**src/rtl/light_monitor.sv**
```systemverilog
// light_monitor: passive safety checker for a two-road traffic-light output bus.
// Define LIGHT_MONITOR_STAT_EN to add per-road completed-green-phase counters.
module light_monitor #(
  parameter int CW         = 8,
  parameter int YELLOW_LEN = 3,
  parameter int MIN_GREEN  = 4
) (
  input  logic        i_clk,
  input  logic        i_rst,
  input  logic [1:0]  i_light_a,
  input  logic [1:0]  i_light_b,
  input  logic        i_clr,
  output logic        o_err_pulse,
  output logic        o_err_sticky,
  output logic [2:0]  o_err_code,
  output logic        o_err_road,
  output logic [1:0]  o_phase_a,
  output logic [1:0]  o_phase_b
`ifdef LIGHT_MONITOR_STAT_EN
  ,
  output logic [15:0] o_green_cnt_a,
  output logic [15:0] o_green_cnt_b
`endif
);

  localparam logic [1:0] PH_GREEN  = 2'b00;
  localparam logic [1:0] PH_YELLOW = 2'b01;
  localparam logic [1:0] PH_RED    = 2'b10;
  localparam logic [1:0] PH_BAD    = 2'b11;

  localparam logic [CW-1:0] CNT_MAX     = {CW{1'b1}};
  localparam logic [CW-1:0] CNT_ONE     = CW'(1);
  localparam logic [CW-1:0] YEL_CNT     = CW'(YELLOW_LEN);
  localparam logic [CW-1:0] MIN_GRN_CNT = CW'(MIN_GREEN);

  localparam logic [2:0] E_NONE     = 3'd0;
  localparam logic [2:0] E_ILLEGAL  = 3'd1;
  localparam logic [2:0] E_CONFLICT = 3'd2;
  localparam logic [2:0] E_TRANS    = 3'd3;
  localparam logic [2:0] E_YELLOW   = 3'd4;
  localparam logic [2:0] E_GREEN    = 3'd5;

  typedef struct packed {
    logic          ill;
    logic          trans;
    logic          yel;
    logic          grn;
    logic [CW-1:0] cnt;
  } road_chk_t;

  // Per-road checks of the current sample against the previous one; cnt is the
  // next value of that road's duration counter.
  function automatic road_chk_t eval_road(input logic [1:0]    cur,
                                          input logic [1:0]    prev,
                                          input logic [CW-1:0] cnt,
                                          input logic          primed);
    road_chk_t res;
    logic      changed;
    changed   = (cur != prev);
    res.ill   = (cur == PH_BAD);
    res.trans = primed && ((prev == PH_GREEN  && cur == PH_RED)    ||
                           (prev == PH_YELLOW && cur == PH_GREEN)  ||
                           (prev == PH_RED    && cur == PH_YELLOW));
    res.yel   = primed && changed && (prev == PH_YELLOW) && (cnt != YEL_CNT);
    res.grn   = primed && changed && (prev == PH_GREEN) && (cnt < MIN_GRN_CNT);
    if (!primed || changed) begin
      res.cnt = CNT_ONE;
    end else if (cnt != CNT_MAX) begin
      res.cnt = cnt + CNT_ONE;
    end else begin
      res.cnt = cnt;
    end
    return res;
  endfunction

  logic [1:0]    phase_a_q, phase_b_q;
  logic [CW-1:0] cnt_a_q, cnt_b_q;
  logic          primed_q;
  logic          pulse_q;
  logic          sticky_q, sticky_d;
  logic [2:0]    code_q, code_d;
  logic          road_q, road_d;

  road_chk_t     chk_a, chk_b;
  logic          conflict_err;
  logic          any_err;
  logic [2:0]    first_code;
  logic          first_road;

  always_comb begin
    chk_a = eval_road(i_light_a, phase_a_q, cnt_a_q, primed_q);
    chk_b = eval_road(i_light_b, phase_b_q, cnt_b_q, primed_q);
  end

  // 11 counts as non-RED here, so an invalid code beside a lit road also conflicts.
  assign conflict_err = (i_light_a != PH_RED) && (i_light_b != PH_RED);

  // Lowest code wins, road A before road B within one code.
  always_comb begin
    first_code = E_NONE;
    first_road = 1'b0;
    if (chk_a.ill) begin
      first_code = E_ILLEGAL;
    end else if (chk_b.ill) begin
      first_code = E_ILLEGAL;
      first_road = 1'b1;
    end else if (conflict_err) begin
      first_code = E_CONFLICT;
    end else if (chk_a.trans) begin
      first_code = E_TRANS;
    end else if (chk_b.trans) begin
      first_code = E_TRANS;
      first_road = 1'b1;
    end else if (chk_a.yel) begin
      first_code = E_YELLOW;
    end else if (chk_b.yel) begin
      first_code = E_YELLOW;
      first_road = 1'b1;
    end else if (chk_a.grn) begin
      first_code = E_GREEN;
    end else if (chk_b.grn) begin
      first_code = E_GREEN;
      first_road = 1'b1;
    end
  end

  assign any_err = (first_code != E_NONE);

  // A clear in the same cycle as a new violation still captures the violation.
  always_comb begin
    sticky_d = sticky_q;
    code_d   = code_q;
    road_d   = road_q;
    if (i_clr) begin
      sticky_d = 1'b0;
      code_d   = E_NONE;
      road_d   = 1'b0;
    end
    if (any_err && (!sticky_q || i_clr)) begin
      sticky_d = 1'b1;
      code_d   = first_code;
      road_d   = first_road;
    end
  end

  always_ff @(posedge i_clk or posedge i_rst) begin
    if (i_rst) begin
      phase_a_q <= PH_RED;
      phase_b_q <= PH_RED;
      cnt_a_q   <= '0;
      cnt_b_q   <= '0;
      primed_q  <= 1'b0;
      pulse_q   <= 1'b0;
      sticky_q  <= 1'b0;
      code_q    <= E_NONE;
      road_q    <= 1'b0;
    end else begin
      phase_a_q <= i_light_a;
      phase_b_q <= i_light_b;
      cnt_a_q   <= chk_a.cnt;
      cnt_b_q   <= chk_b.cnt;
      primed_q  <= 1'b1;
      pulse_q   <= any_err;
      sticky_q  <= sticky_d;
      code_q    <= code_d;
      road_q    <= road_d;
    end
  end

  assign o_err_pulse  = pulse_q;
  assign o_err_sticky = sticky_q;
  assign o_err_code   = code_q;
  assign o_err_road   = road_q;
  assign o_phase_a    = phase_a_q;
  assign o_phase_b    = phase_b_q;

`ifdef LIGHT_MONITOR_STAT_EN
  logic [15:0] green_a_q, green_a_d;
  logic [15:0] green_b_q, green_b_d;
  logic        green_exit_a, green_exit_b;

  assign green_exit_a = (phase_a_q == PH_GREEN) && (i_light_a != PH_GREEN);
  assign green_exit_b = (phase_b_q == PH_GREEN) && (i_light_b != PH_GREEN);

  always_comb begin
    green_a_d = green_a_q;
    green_b_d = green_b_q;
    if (i_clr) begin
      green_a_d = '0;
      green_b_d = '0;
    end else begin
      if (green_exit_a && green_a_q != 16'hFFFF) green_a_d = green_a_q + 16'd1;
      if (green_exit_b && green_b_q != 16'hFFFF) green_b_d = green_b_q + 16'd1;
    end
  end

  always_ff @(posedge i_clk or posedge i_rst) begin
    if (i_rst) begin
      green_a_q <= '0;
      green_b_q <= '0;
    end else begin
      green_a_q <= green_a_d;
      green_b_q <= green_b_d;
    end
  end

  assign o_green_cnt_a = green_a_q;
  assign o_green_cnt_b = green_b_q;
`endif

endmodule
```
**config.mk**
```make
export PLATFORM = ihp-sg13g2
export DESIGN_NAME = light_monitor
export DESIGN_NICKNAME = d
export VERILOG_FILES = /design/src/rtl/light_monitor.sv
export SDC_FILE = /design/constraint.sdc
export NUM_CORES = 1
export LEC_CHECK = 0
export BUFFER_PORTS_ARGS = -buffer_cell sg13g2_buf_2
export CAP_MARGIN = 15
export CORE_MARGIN = 17
export CORE_UTILIZATION = 52
export DETAILED_ROUTE_END_ITERATION = 16
export GPL_TIMING_DRIVEN = 0
export PLACE_DENSITY = 0.77
export SYNTH_ARGS = -nofsm -noshare
export SYNTH_HDL_FRONTEND = slang
export SYNTH_SLANG_ARGS = --single-unit
```
**constraint.sdc**
```tcl
create_clock -name i_clk -period 1.2 [get_ports i_clk]
set_clock_uncertainty 0.05 [all_clocks]
set_input_delay 0.24 -clock i_clk [delete_from_list [all_inputs] [get_ports i_clk]]
set_output_delay 0.24 -clock i_clk [all_outputs]
set_load 0.05 [all_outputs]
```
==> impl_results.md, run 1 <==
- Tmin final: 1.403 ns
- Die W: 105.5 microns
- Clk buf depth: 2
- Vias in the first global route: 1214
- Mux contribution to synthesized area: 0.6826%
- Die Y: 105.5 microns
- GRT Util Overall: 5.991%
- Antenna violations before repair: 0
- Core Area: 4834 sq um
- Largest family of logic cells by synthesized area: simple AND/OR/NAND/NOR gates
- Clock Pin Slew Worst Setup and Hold Paths: 0.05 ns
- I/O pin count: 17
- Final setup TNS: -0.6180 ns
- Fin worst setup slack: -0.2034 ns
- Drt first pass iters: 4
- Hpwl dp: 3147 microns
- Leakage power: 119.6 nW
- Mapped cell area: 2658 sq um
- Cell Pwr Density: 580.8 nW/um^2
- Buf/Inv on CP: 2
- Peak VDD IR: 4813 uV
- PortBufs: 14
- Fraction of layout cells with a size suffix above 1: 21.76%
- Syn-to-layout area delta: 19.32%
- Hold slack final: 0.07974 ns
- Row Count: 18
- Remaining antenna violation count: 0
- Type of the worst setup path: reg2reg
- HP Class: in2reg
- Vias/cell: 6.227
- Avg Cell Area, Syn: 16.21 sq um
- Fmax: 712.6 MHz
- Routed WL: 4696 microns
- Worst EP required: 1.24 ns
- Max_cap viols: 0
- Largest net degree at the start of global routing: 9
- Vias: 1345
- CTS Sinks: 27
- Initial drt markers: 103
- Die area: 11130 sq um
- RSZ-0062 raised after global routing: true
- First-pass GRT wire length: 7286 microns
- Final Hold Viols: 0
- Post-synthesis cell type count: 31
- Post-synthesis compound-gate area fraction: 9.619%
- Critical Path AT: 1.44 ns
- Largest stage delay, worst path: 0.21 ns
- Synth Net Count: 171
- Max-fanout violation count: 0
- Register area share after synthesis: 49.76%
- Worst path slowest cell: or4_1
- Ys Warns: 1
- CP Cell Sequence: or4_1 -> buf_1 -> nor4_2 -> nor2_1 -> nand4_1 -> buf_2 -> a21o_1 -> mux2_1
- Root Buffer: buf_4
- Slew Limit Headroom: 89.57%
- Nets: 223
- RePlAce Congestion: 0.4717
- Total CTS buffers: 5
- Worst skew pair latency: 0.20 ns
- CTS H-Tree Depth: 2
- XOR/XNOR Fraction of Synth Area: 5.461%
- Post-DR wirelength/cell: 21.74 microns
- # diodes: 0
- Post-synth top flop: dfrbpq_1
- GRT overflow: 0
- Tap cells: 0
- Max-slew violation count: 0
- Status: finished, violations left
- #FFs+latches synth: 27
- CTS tree: built
- DRC: 0
- Post-Synthesis Cells: 164
- Slew @ Worst Pin: 0.2614 ns
- Final Cycle Share: 117.0%
- Failing checks: setup timing
- Largest delay share family, worst path: simple AND/OR/NAND/NOR gates
- Startpoint types: flop
- Critical path endpoint category: flop
- Simple-Gate Fraction of Synth Area: 29.83%
- Final setup violating endpoints: 6
- Max Fanout on Critical Path: 3
- Initial core utilization: 54.99%
- Filler Cells Inserted: 249
-- kinds of logic after synthesis --
logic type	Yosys count
AOI/OAI and AO/OA	26
xor gates and xnor gates	10
buffers and inverters	19
DFF	27
muxes	1
other	1
and+or+nand+nor	80
-- sequential cells by signal, indices dropped and copies added, names as in the netlist --
| register | flops |
|---|---|
| o_err_code | 3 |
| cnt_a_q | 8 |
| cnt_b_q | 8 |
| o_phase_b | 2 |
| o_err_pulse | 1 |
| primed_q | 1 |
| o_err_road | 1 |
| o_err_sticky | 1 |
| o_phase_a | 2 |
-- layout make-up --
type,instances,area [sq um],area share (%)
Sequential cell,27,1343,42.33
Multi-Input combinational cell,117,1254,39.53
Timing Repair Buffer,46,368.3,11.61
Inverter,15,81.65,2.574
Clock buffer,6,79.83,2.517
Buffer,3,32.66,1.030
Tie cell,1,7.258,0.2288
Clock inverter,1,5.443,0.1716
-- cells in the final DEF (no fill, tap or decap), drive strengths merged, types with 2 or more instances in the layout --
master  count
nand2      12
and3        2
xnor2       4
a21o        2
nor3        5
nand2b      6
and4        4
xor2        6
o21ai      11
a22oi       4
buf        55
nand3b      5
or4         4
inv        16
or3         2
or2         5
a21oi       8
nand4       2
nor2b       2
nor4        6
dfrbpq     27
nand3       9
and2        4
nor2       12
-- metal layers --
layer   wire, microns  vias to the layer above  track usage (%)
Metal5             10                        -                0
Metal4            308                        4           0.3086
Metal3           1821                       70            7.915
Metal2           2556                      574            16.93
Metal1              -                      697                -
-- metrics by stage --
step	std cells	util, %	power (mW)	instance area (sq um)	setup slack, ns
5_1_grt	216	65.62	1.907	3172	-0.2839
3_3_place_gp	178	57.85	1.468	2796	-0.2283
2_1_floorplan	164	-	1.420	2669	-0.05295
3_5_place_dp	184	58.75	1.477	2840	-0.3192
4_1_cts	203	62.58	1.840	3025	-0.1475
6_report	216	65.62	1.842	3172	-0.2034
-- power by group --
part / total (mW) / switching [mW] / internal [mW]
clock network: 0.359 / 0.193 / 0.166
registers: 1.26 / 0.0217 / 1.24
logic: 0.219 / 0.135 / 0.0844
-- path summary, 6_finish.rpt --
check                                                from                        end  slack (ns)  cells past startpoint
worst min register to register  o_err_code[1]$_DFFE_PP0P_  o_err_code[1]$_DFFE_PP0P_        0.25                      2
worst max register to register     cnt_a_q[3]$_DFFE_PP0P_  o_err_code[0]$_DFFE_PP0P_       -0.20                      8
min in group asynchronous                           i_rst     o_phase_b[1]$_DFF_PP1_        0.49                      4
worst max-delay path               cnt_a_q[3]$_DFFE_PP0P_  o_err_code[0]$_DFFE_PP0P_       -0.20                      8
worst min-delay path                         i_light_b[0]     o_phase_b[0]$_DFF_PP0_        0.08                      1
max in group asynchronous                           i_rst      o_err_pulse$_DFF_PP0_        0.46                      4
-- timing repair --
item / in CTS / in global routing
gates resized for setup: 6 / 12
setup buffers: 13 / 14
setup endpoints to repair: 9 / 11
gates cloned: 0 / 0
hold buffers: 0 / 0
pin swaps: 10 / 12
-- worst register-to-register path, stage delays in order (launching register included) --
cell,delay (ns)
dfrbpq_2,0.20
or4_1,0.21
buf_1,0.09
nor4_2,0.20
nor2_1,0.10
nand4_1,0.07
buf_2,0.09
a21o_1,0.12
mux2_1,0.16
-- Yosys cell counts, drive strengths merged, types with 5 or more instances --
library cell	n	share of area (%)
nand2	12	3.3
dfrbpq	27	50
a21oi	8	2.7
nor3	5	2.0
nand3	9	3.1
nor4	6	2.9
nand3b	5	2.4
nand2b	6	2.0
inv	15	3.1
o21ai	11	3.8
xor2	6	3.3
or2	5	1.7
nor2	12	3.3
Note: power is estimated with default switching activity, not from simulation.
==> run 2, diff against run 1 <==
--- a/config.mk
+++ b/config.mk
@@ -8,10 +8,10 @@
 export BUFFER_PORTS_ARGS = -buffer_cell sg13g2_buf_2
 export CAP_MARGIN = 15
 export CORE_MARGIN = 17
-export CORE_UTILIZATION = 52
+export CORE_UTILIZATION = 38
 export DETAILED_ROUTE_END_ITERATION = 16
 export GPL_TIMING_DRIVEN = 0
-export PLACE_DENSITY = 0.77
+export RECOVER_POWER = 25
 export SYNTH_ARGS = -nofsm -noshare
 export SYNTH_HDL_FRONTEND = slang
 export SYNTH_SLANG_ARGS = --single-unit
==> run 2 against run 1 <==
The run still ends with setup timing unresolved. Global-route usage fell by 1.1 points. Routed wire length is 0.72% higher. Sequential share of layout area grew 0.19 points. Maximum frequency up 3.9%. Hold slack better by 0.0070 ns. First-iteration DRC count is 3.9% higher. Power increased by 0.22%. Final area decreased by 0.57%. Utilization is 18 points lower. Largest power group unchanged.
==> impl_results.md, run 2 (synthesis gave the netlist of run 1 again) <==
- Max-fanout violation count: 0 (unchanged)
- Largest stage delay, worst path: 0.23 ns (was 0.21 ns)
- Seq. cell area: 1341 sq um (was 1343 sq um)
- Row Count: 21 (was 18)
- Clk buf depth: 2 (unchanged)
- Worst EP required: 1.23 ns (was 1.24 ns)
- GRT Util Overall: 4.874% (was 5.991%)
- Vias: 1342 (was 1345)
- CTS H-Tree Depth: 2 (unchanged)
- Tmin final: 1.351 ns (was 1.403 ns)
- First-pass GRT wire length: 7675 microns (was 7286 microns)
- CTS tree: built (unchanged)
- Failing checks: setup timing (unchanged)
- Fmax: 740.3 MHz (was 712.6 MHz)
- R2r setup slk: -0.15 ns (was -0.20 ns)
- Nets: 219 (was 223)
- Max Fanout on Critical Path: 3 (unchanged)
- Status: finished, violations left (unchanged)
- Most common cell after layout, fill and taps aside: buf_1 (unchanged)
- Largest net degree at the start of global routing: 9 (unchanged)
- Total CTS buffers: 5 (unchanged)
- Final Hold Viols: 0 (unchanged)
- Switching share of total power: 18.79% (was 18.95%)
- Core Area: 6592 sq um (was 4834 sq um)
- Remaining antenna violation count: 0 (unchanged)
- Post-DR wirelength/cell: 22.21 microns (was 21.74 microns)
- # diodes: 0 (unchanged)
- Die W: 117.6 microns (was 105.5 microns)
- GRT overflow: 0 (unchanged)
- Final setup violating endpoints: 6 (unchanged)
- Final Cycle Share: 112.6% (was 117.0%)
- Largest delay share family, worst path: simple AND/OR/NAND/NOR gates (unchanged)
- Worst path slowest cell: or4_1 (unchanged)
- Die area: 13840 sq um (was 11130 sq um)
- Most frequent cells in the layout: buf_1, dfrbpq_1, inv_1 (was buf_1, buf_2, inv_1, dfrbpq_1)
- Peak VDD IR: 3390 uV (was 4813 uV)
- Routed WL: 4730 microns (was 4696 microns)
- Leakage power: 228.1 nW (was 119.6 nW)
- Max-slew violation count: 0 (unchanged)
- Drt first pass iters: 5 (was 4)
- Initial core utilization: 40.32% (was 54.99%)
- HP Class: in2reg (unchanged)
- Hold-fix buffers at CTS: 0 (unchanged)
- Vias/cell: 6.300 (was 6.227)
- Die Y: 117.6 microns (was 105.5 microns)
- Hpwl dp: 3314 microns (was 3147 microns)
- Fin worst setup slack: -0.1509 ns (was -0.2034 ns)
- Filler Cells Inserted: 393 (was 249)
- Antenna violations before repair: 0 (unchanged)
- Hold slack final: 0.08671 ns (was 0.07974 ns)
- Startpoint types: flop (unchanged)
- Switching power total: 346.8 uW (was 349.1 uW)
- Internal Power: 1.499 mW (was 1.493 mW)
- Vias in the first global route: 1310 (was 1214)
- I/O pin count: 17 (unchanged)
- Buf/Inv on CP: 0 (was 2)
- Root Buffer: buf_4 (unchanged)
- Max_cap viols: 0 (unchanged)
- Fraction of layout cells with a size suffix above 1: 19.25% (was 21.76%)
- Clk pwr share: 19.8% (was 19.5%)
- CTS Sinks: 27 (unchanged)
- DRC: 0 (unchanged)
- Slew Limit Headroom: 90.01% (was 89.57%)
- CP Cell Sequence: or4_1 -> or3_1 -> a22oi_1 -> nand4_1 -> a21o_1 -> mux2_1 (was or4_1 -> buf_1 -> nor4_2 -> nor2_1 -> nand4_1 -> buf_2 -> a21o_1 -> mux2_1)
- PortBufs: 14 (unchanged)
- RePlAce Congestion: 0.4837 (was 0.4717)
- Tap cells: 0 (unchanged)
- RSZ-0062 raised after global routing: true (unchanged)
- Area of the multi-input gates: 1263 sq um (was 1254 sq um)
- Util after Layout: 47.84% (was 65.62%)
- Type of the worst setup path: reg2reg (unchanged)
- Critical Path AT: 1.38 ns (was 1.44 ns)
- Worst skew pair latency: 0.20 ns (about the same)
- Final setup TNS: -0.6540 ns (was -0.6180 ns)
- Initial drt markers: 107 (was 103)
- Flop pwr share: 68.5% (was 68.6%)
- Slew @ Worst Pin: 0.2504 ns (was 0.2614 ns)
- Critical path endpoint category: flop (unchanged)
- Syn-to-layout area delta: 18.63% (was 19.32%)
- Clock Pin Slew Worst Setup and Hold Paths: 0.05 ns (about the same)
- Combinational Power Share: 11.7% (was 11.9%)
- Cell Pwr Density: 585.4 nW/um^2 (was 580.8 nW/um^2)
[run 2: timing repair]
| item | in CTS | in global routing |
|---|---|---|
| setup buffers | 11 | 11 |
| pin swaps | 9 | 9 |
| endpoints found under the hold margin | 0 | 0 |
| setup endpoints to repair | 9 | 11 |
| gates resized for setup | 10 | 4 |
[run 2: power by group through the flow]
| stage | Clock (mW) | Sequential, mW | Combinational, mW |
|---|---|---|---|
| after floorplan | 0 | 1.31 | 0.108 |
| after global placement | 0 | 1.28 | 0.194 |
| after detailed placement | 0 | 1.28 | 0.203 |
| after CTS | 0.379 | 1.26 | 0.213 |
| after global routing | 0.417 | 1.27 | 0.236 |
| final | 0.366 | 1.26 | 0.216 |
[run 2: cell type report]
cell class / count / share of cell area (%)
Multi-Input combinational cell: 117 / 40.05
Buffer: 3 / 1.036
Clock inverter: 1 / 0.1726
Sequential cell: 27 / 42.52
Clock buffer: 7 / 2.762
Tie cell: 1 / 0.2301
Inverter: 15 / 2.589
Timing Repair Buffer: 42 / 10.64
[run 2: stage by stage]
step                setup slack, ns  instance area (sq um)  power, mW  std cells
floorplan                  -0.05295                   2669      1.420        164
global placement            -0.2339                   2796      1.470        178
detailed placement          -0.3561                   2840      1.480        184
CTS                         -0.1249                   3074      1.854        203
global route                -0.2216                   3153      1.919        213
finish                      -0.1509                   3153      1.846        213
[run 2: path summary, 6_finish.rpt]
check / from / end / cells past startpoint
setup / recovery: cnt_a_q[3]$_DFFE_PP0P_ / o_err_code[0]$_DFFE_PP0P_ / 6
hold / removal: i_light_b[0] / o_phase_b[0]$_DFF_PP0_ / 1
setup reg to reg: cnt_a_q[3]$_DFFE_PP0P_ / o_err_code[0]$_DFFE_PP0P_ / 6
hold reg to reg: cnt_a_q[0]$_DFFE_PP0P_ / cnt_a_q[0]$_DFFE_PP0P_ / 1
max in group asynchronous: i_rst / cnt_a_q[0]$_DFFE_PP0P_ / 4
min in group asynchronous: i_rst / o_err_road$_DFFE_PP0P_ / 4
[run 2: routing by layer]
| layer | track usage [%] | vias up | routed length [microns] |
|---|---|---|---|
| Metal5 | 0 | - | 21 |
| Metal4 | 0.2745 | 5 | 259 |
| Metal3 | 8.181 | 41 | 2233 |
| Metal2 | 11.46 | 610 | 2215 |
| Metal1 | - | 686 | - |
==> run 3, diff against run 2 <==
--- a/config.mk
+++ b/config.mk
@@ -9,6 +9,7 @@
 export CAP_MARGIN = 15
 export CORE_MARGIN = 17
 export CORE_UTILIZATION = 38
+export CTS_BUF_LIST = sg13g2_buf_2
 export DETAILED_ROUTE_END_ITERATION = 16
 export GPL_TIMING_DRIVEN = 0
 export RECOVER_POWER = 25
==> run 3 against run 2 <==
Routed wire length down 2.9%. Count of clock-buffer cells in the layout did not move. Global-route usage shrank 0.20 points. Combinational power about the same. Setup slack worse by 0.032 ns. Maximum frequency fell by 2.3%. Utilization fell by 0.66 points. Power is 3.9% lower. Final cell count fell by 1.4%. The flow still finishes with violations (setup timing).
==> impl_results.md, run 3 (synthesis gave the netlist of run 1 again) <==
- Finished Layout Cells: 210 (was 213)
- Worst skew pair latency: 0.21 ns (was 0.20 ns)
- Slew @ Worst Pin: 0.2572 ns (was 0.2504 ns)
- Metal4 wire len: 141 microns (was 259 microns)
- Worst EP required: 1.24 ns (was 1.23 ns)
- Die W: 117.6 microns (unchanged)
- Core Area: 6592 sq um (unchanged)
- Flop pwr share: 70.7% (was 68.5%)
- First-pass GRT wire length: 7394 microns (was 7675 microns)
- Reg-to-Reg End: o_err_code[0]$_DFFE_PP0P_ (unchanged)
- # diodes: 0 (unchanged)
- Metal3 wire length: 2257 microns (was 2233 microns)
- RSZ-0062 raised after global routing: true (unchanged)
- Pre-CTS setup slack: -0.3561 ns (unchanged)
- Internal Power: 1.430 mW (was 1.499 mW)
- Switching power total: 343.3 uW (was 346.8 uW)
- Fin worst setup slack: -0.1833 ns (was -0.1509 ns)
- Failing checks: setup timing (unchanged)
- Root Buffer: buf_2 (was buf_4)
- Max_cap viols: 0 (unchanged)
- Critical Path AT: 1.43 ns (was 1.38 ns)
- Filler Cells Inserted: 390 (was 393)
- Row Count: 21 (unchanged)
- Peak VDD IR: 2935 uV (was 3390 uV)
- Status: finished, violations left (unchanged)
- Max Fanout on Critical Path: 3 (unchanged)
- Tmin final: 1.383 ns (was 1.351 ns)
- Post-DR wirelength/cell: 21.87 microns (was 22.21 microns)
- Combinational Power Share: 12.1% (was 11.7%)
- Clock Pin Slew Worst Setup and Hold Paths: 0.09 ns (was 0.05 ns)
- Startpoint types: flop (unchanged)
- DRC: 0 (unchanged)
- Hpwl dp: 3314 microns (unchanged)
- Hold path startpoint: i_light_b[0] (unchanged)
- GRT overflow: 0 (unchanged)
- CTS Sinks: 27 (unchanged)
- Util after Layout: 47.18% (was 47.84%)
- CTS tree: built (unchanged)
- Metal2 wire length: 2193 microns (was 2215 microns)
- Fmax: 722.9 MHz (was 740.3 MHz)
- HP Class: in2reg (unchanged)
- Most frequent cells in the layout: buf_1, buf_2, dfrbpq_1 (was buf_1, dfrbpq_1, inv_1)
- Drt first pass iters: 4 (was 5)
- Max-slew violation count: 0 (unchanged)
- Antenna violations before repair: 0 (unchanged)
- Cells on worst reg2reg path: 6 (unchanged)
- Vias/cell: 6.119 (was 6.300)
- Switching share of total power: 19.36% (was 18.79%)
- Vias in the first global route: 1311 (was 1310)
- PortBufs: 14 (unchanged)
- Largest net degree at the start of global routing: 9 (unchanged)
- Remaining antenna violation count: 0 (unchanged)
- R2r setup slk: -0.18 ns (was -0.15 ns)
- CTS H-Tree Depth: 2 (unchanged)
- GRT Util Overall: 4.675% (was 4.874%)
- Max-fanout violation count: 0 (unchanged)
- Clk pwr share: 17.2% (was 19.8%)
- Seq. cell area: 1341 sq um (unchanged)
- Vias: 1285 (was 1342)
- Total CTS buffers: 5 (unchanged)
- Most common cell after layout, fill and taps aside: buf_1 (unchanged)
- Placed Cells: 184 (unchanged)
- Initial core utilization: 40.32% (unchanged)
- RePlAce Congestion: 0.4837 (unchanged)
- Clk buf depth: 2 (unchanged)
- Final setup TNS: -0.6860 ns (was -0.6540 ns)
- Slew Limit Headroom: 89.74% (was 90.01%)
- Leakage power: 231.3 nW (was 228.1 nW)
- Die Y: 117.6 microns (unchanged)
- Nets: 216 (was 219)
- Die area: 13840 sq um (unchanged)
- Type of the worst setup path: reg2reg (unchanged)
- Final Cycle Share: 115.3% (was 112.6%)
- Routed WL: 4593 microns (was 4730 microns)
- Final setup violating endpoints: 6 (unchanged)
- I/O pin count: 17 (unchanged)
- Fraction of layout cells with a size suffix above 1: 20.00% (was 19.25%)
- Final Hold Viols: 0 (unchanged)
- Cell Pwr Density: 570.2 nW/um^2 (was 585.4 nW/um^2)
- Critical path endpoint category: flop (unchanged)
- Area of the multi-input gates: 1274 sq um (was 1263 sq um)
- Initial drt markers: 68 (was 107)
- Tap cells: 0 (unchanged)
- Syn-to-layout area delta: 17.00% (was 18.63%)
- Critical R2R Launch: cnt_b_q[5]$_DFFE_PP0P_ (was cnt_a_q[3]$_DFFE_PP0P_)
- WHS Endpoint: o_phase_b[0]$_DFF_PP0_ (unchanged)
- Tot Pwr: 1.773 mW (was 1.846 mW)
- Hold Path Depth: 1 (unchanged)
- Hold-fix buffers at CTS: 0 (unchanged)
-- run 3: changes by cell type in the layout (fill, tap and decap cells not counted) --
cell	change
buf_4	-6
buf_1	-2
nor4_1	-1
buf_2	+5
inv_2	+1
nor4_2	+1
inv_1	-1
-- run 3: per-layer routing --
layer	up-vias	track usage [%]
Metal5	-	0
Metal1	677	-
Metal2	579	10.57
Metal3	27	8.206
Metal4	2	0.2059
-- run 3: worst max-delay path: stages (launching register included) --
cell and delay (ns):
dfrbpq_2 0.21, or4_1 0.21, or3_1 0.17, a22oi_1 0.13
nand4_1 0.18, a21o_1 0.17, mux2_1 0.13
-- run 3: cell type report --
type,count,area share [%]
Inverter,15,2.684
Multi-Input combinational cell,117,40.96
Clock inverter,1,0.1750
Tie cell,1,0.2334
Clock buffer,7,2.042
Timing Repair Buffer,39,10.04
Buffer,3,0.7585
Sequential cell,27,43.12
-- run 3: how the worst max path moves through the flow --
stage                                       from                         to  slack [ns]  cells after the start
after floorplan           cnt_a_q[2]$_DFFE_PP0P_  o_err_code[0]$_DFFE_PP0P_       -0.05                      6
after global placement              i_light_b[0]  o_err_code[0]$_DFFE_PP0P_       -0.23                      8
after detailed placement            i_light_b[1]  o_err_code[0]$_DFFE_PP0P_       -0.36                      8
after CTS                 cnt_b_q[3]$_DFFE_PP0P_  o_err_code[0]$_DFFE_PP0P_       -0.16                      6
after global routing      cnt_b_q[5]$_DFFE_PP0P_  o_err_code[0]$_DFFE_PP0P_       -0.23                      6
final                     cnt_b_q[5]$_DFFE_PP0P_  o_err_code[0]$_DFFE_PP0P_       -0.18                      6
-- run 3: through the flow --
stage	hold WS (ns)	area, sq um
after CTS	0.05122	3050
after global placement	0.2362	2796
after floorplan	0.2221	2669
after global routing	0.02243	3110
final	0.06284	3110
after detailed placement	0.2412	2840
-- run 3: what timing repair did --
item / in CTS / in global routing
gates cloned: 0 / 0
endpoints found under the setup margin: 9 / 10
endpoints found under the hold margin: 0 / 0
gates resized for setup: 10 / 5
setup buffers: 12 / 8
pin swaps: 9 / 5
-- run 3: power groups by stage --
stage / Sequential [mW] / Combinational (mW) / Clock (mW)
5_1_grt: 1.25 / 0.233 / 0.357
6_report: 1.25 / 0.214 / 0.305
4_1_cts: 1.25 / 0.213 / 0.318
3_3_place_gp: 1.28 / 0.194 / 0
3_5_place_dp: 1.28 / 0.203 / 0
2_1_floorplan: 1.31 / 0.108 / 0
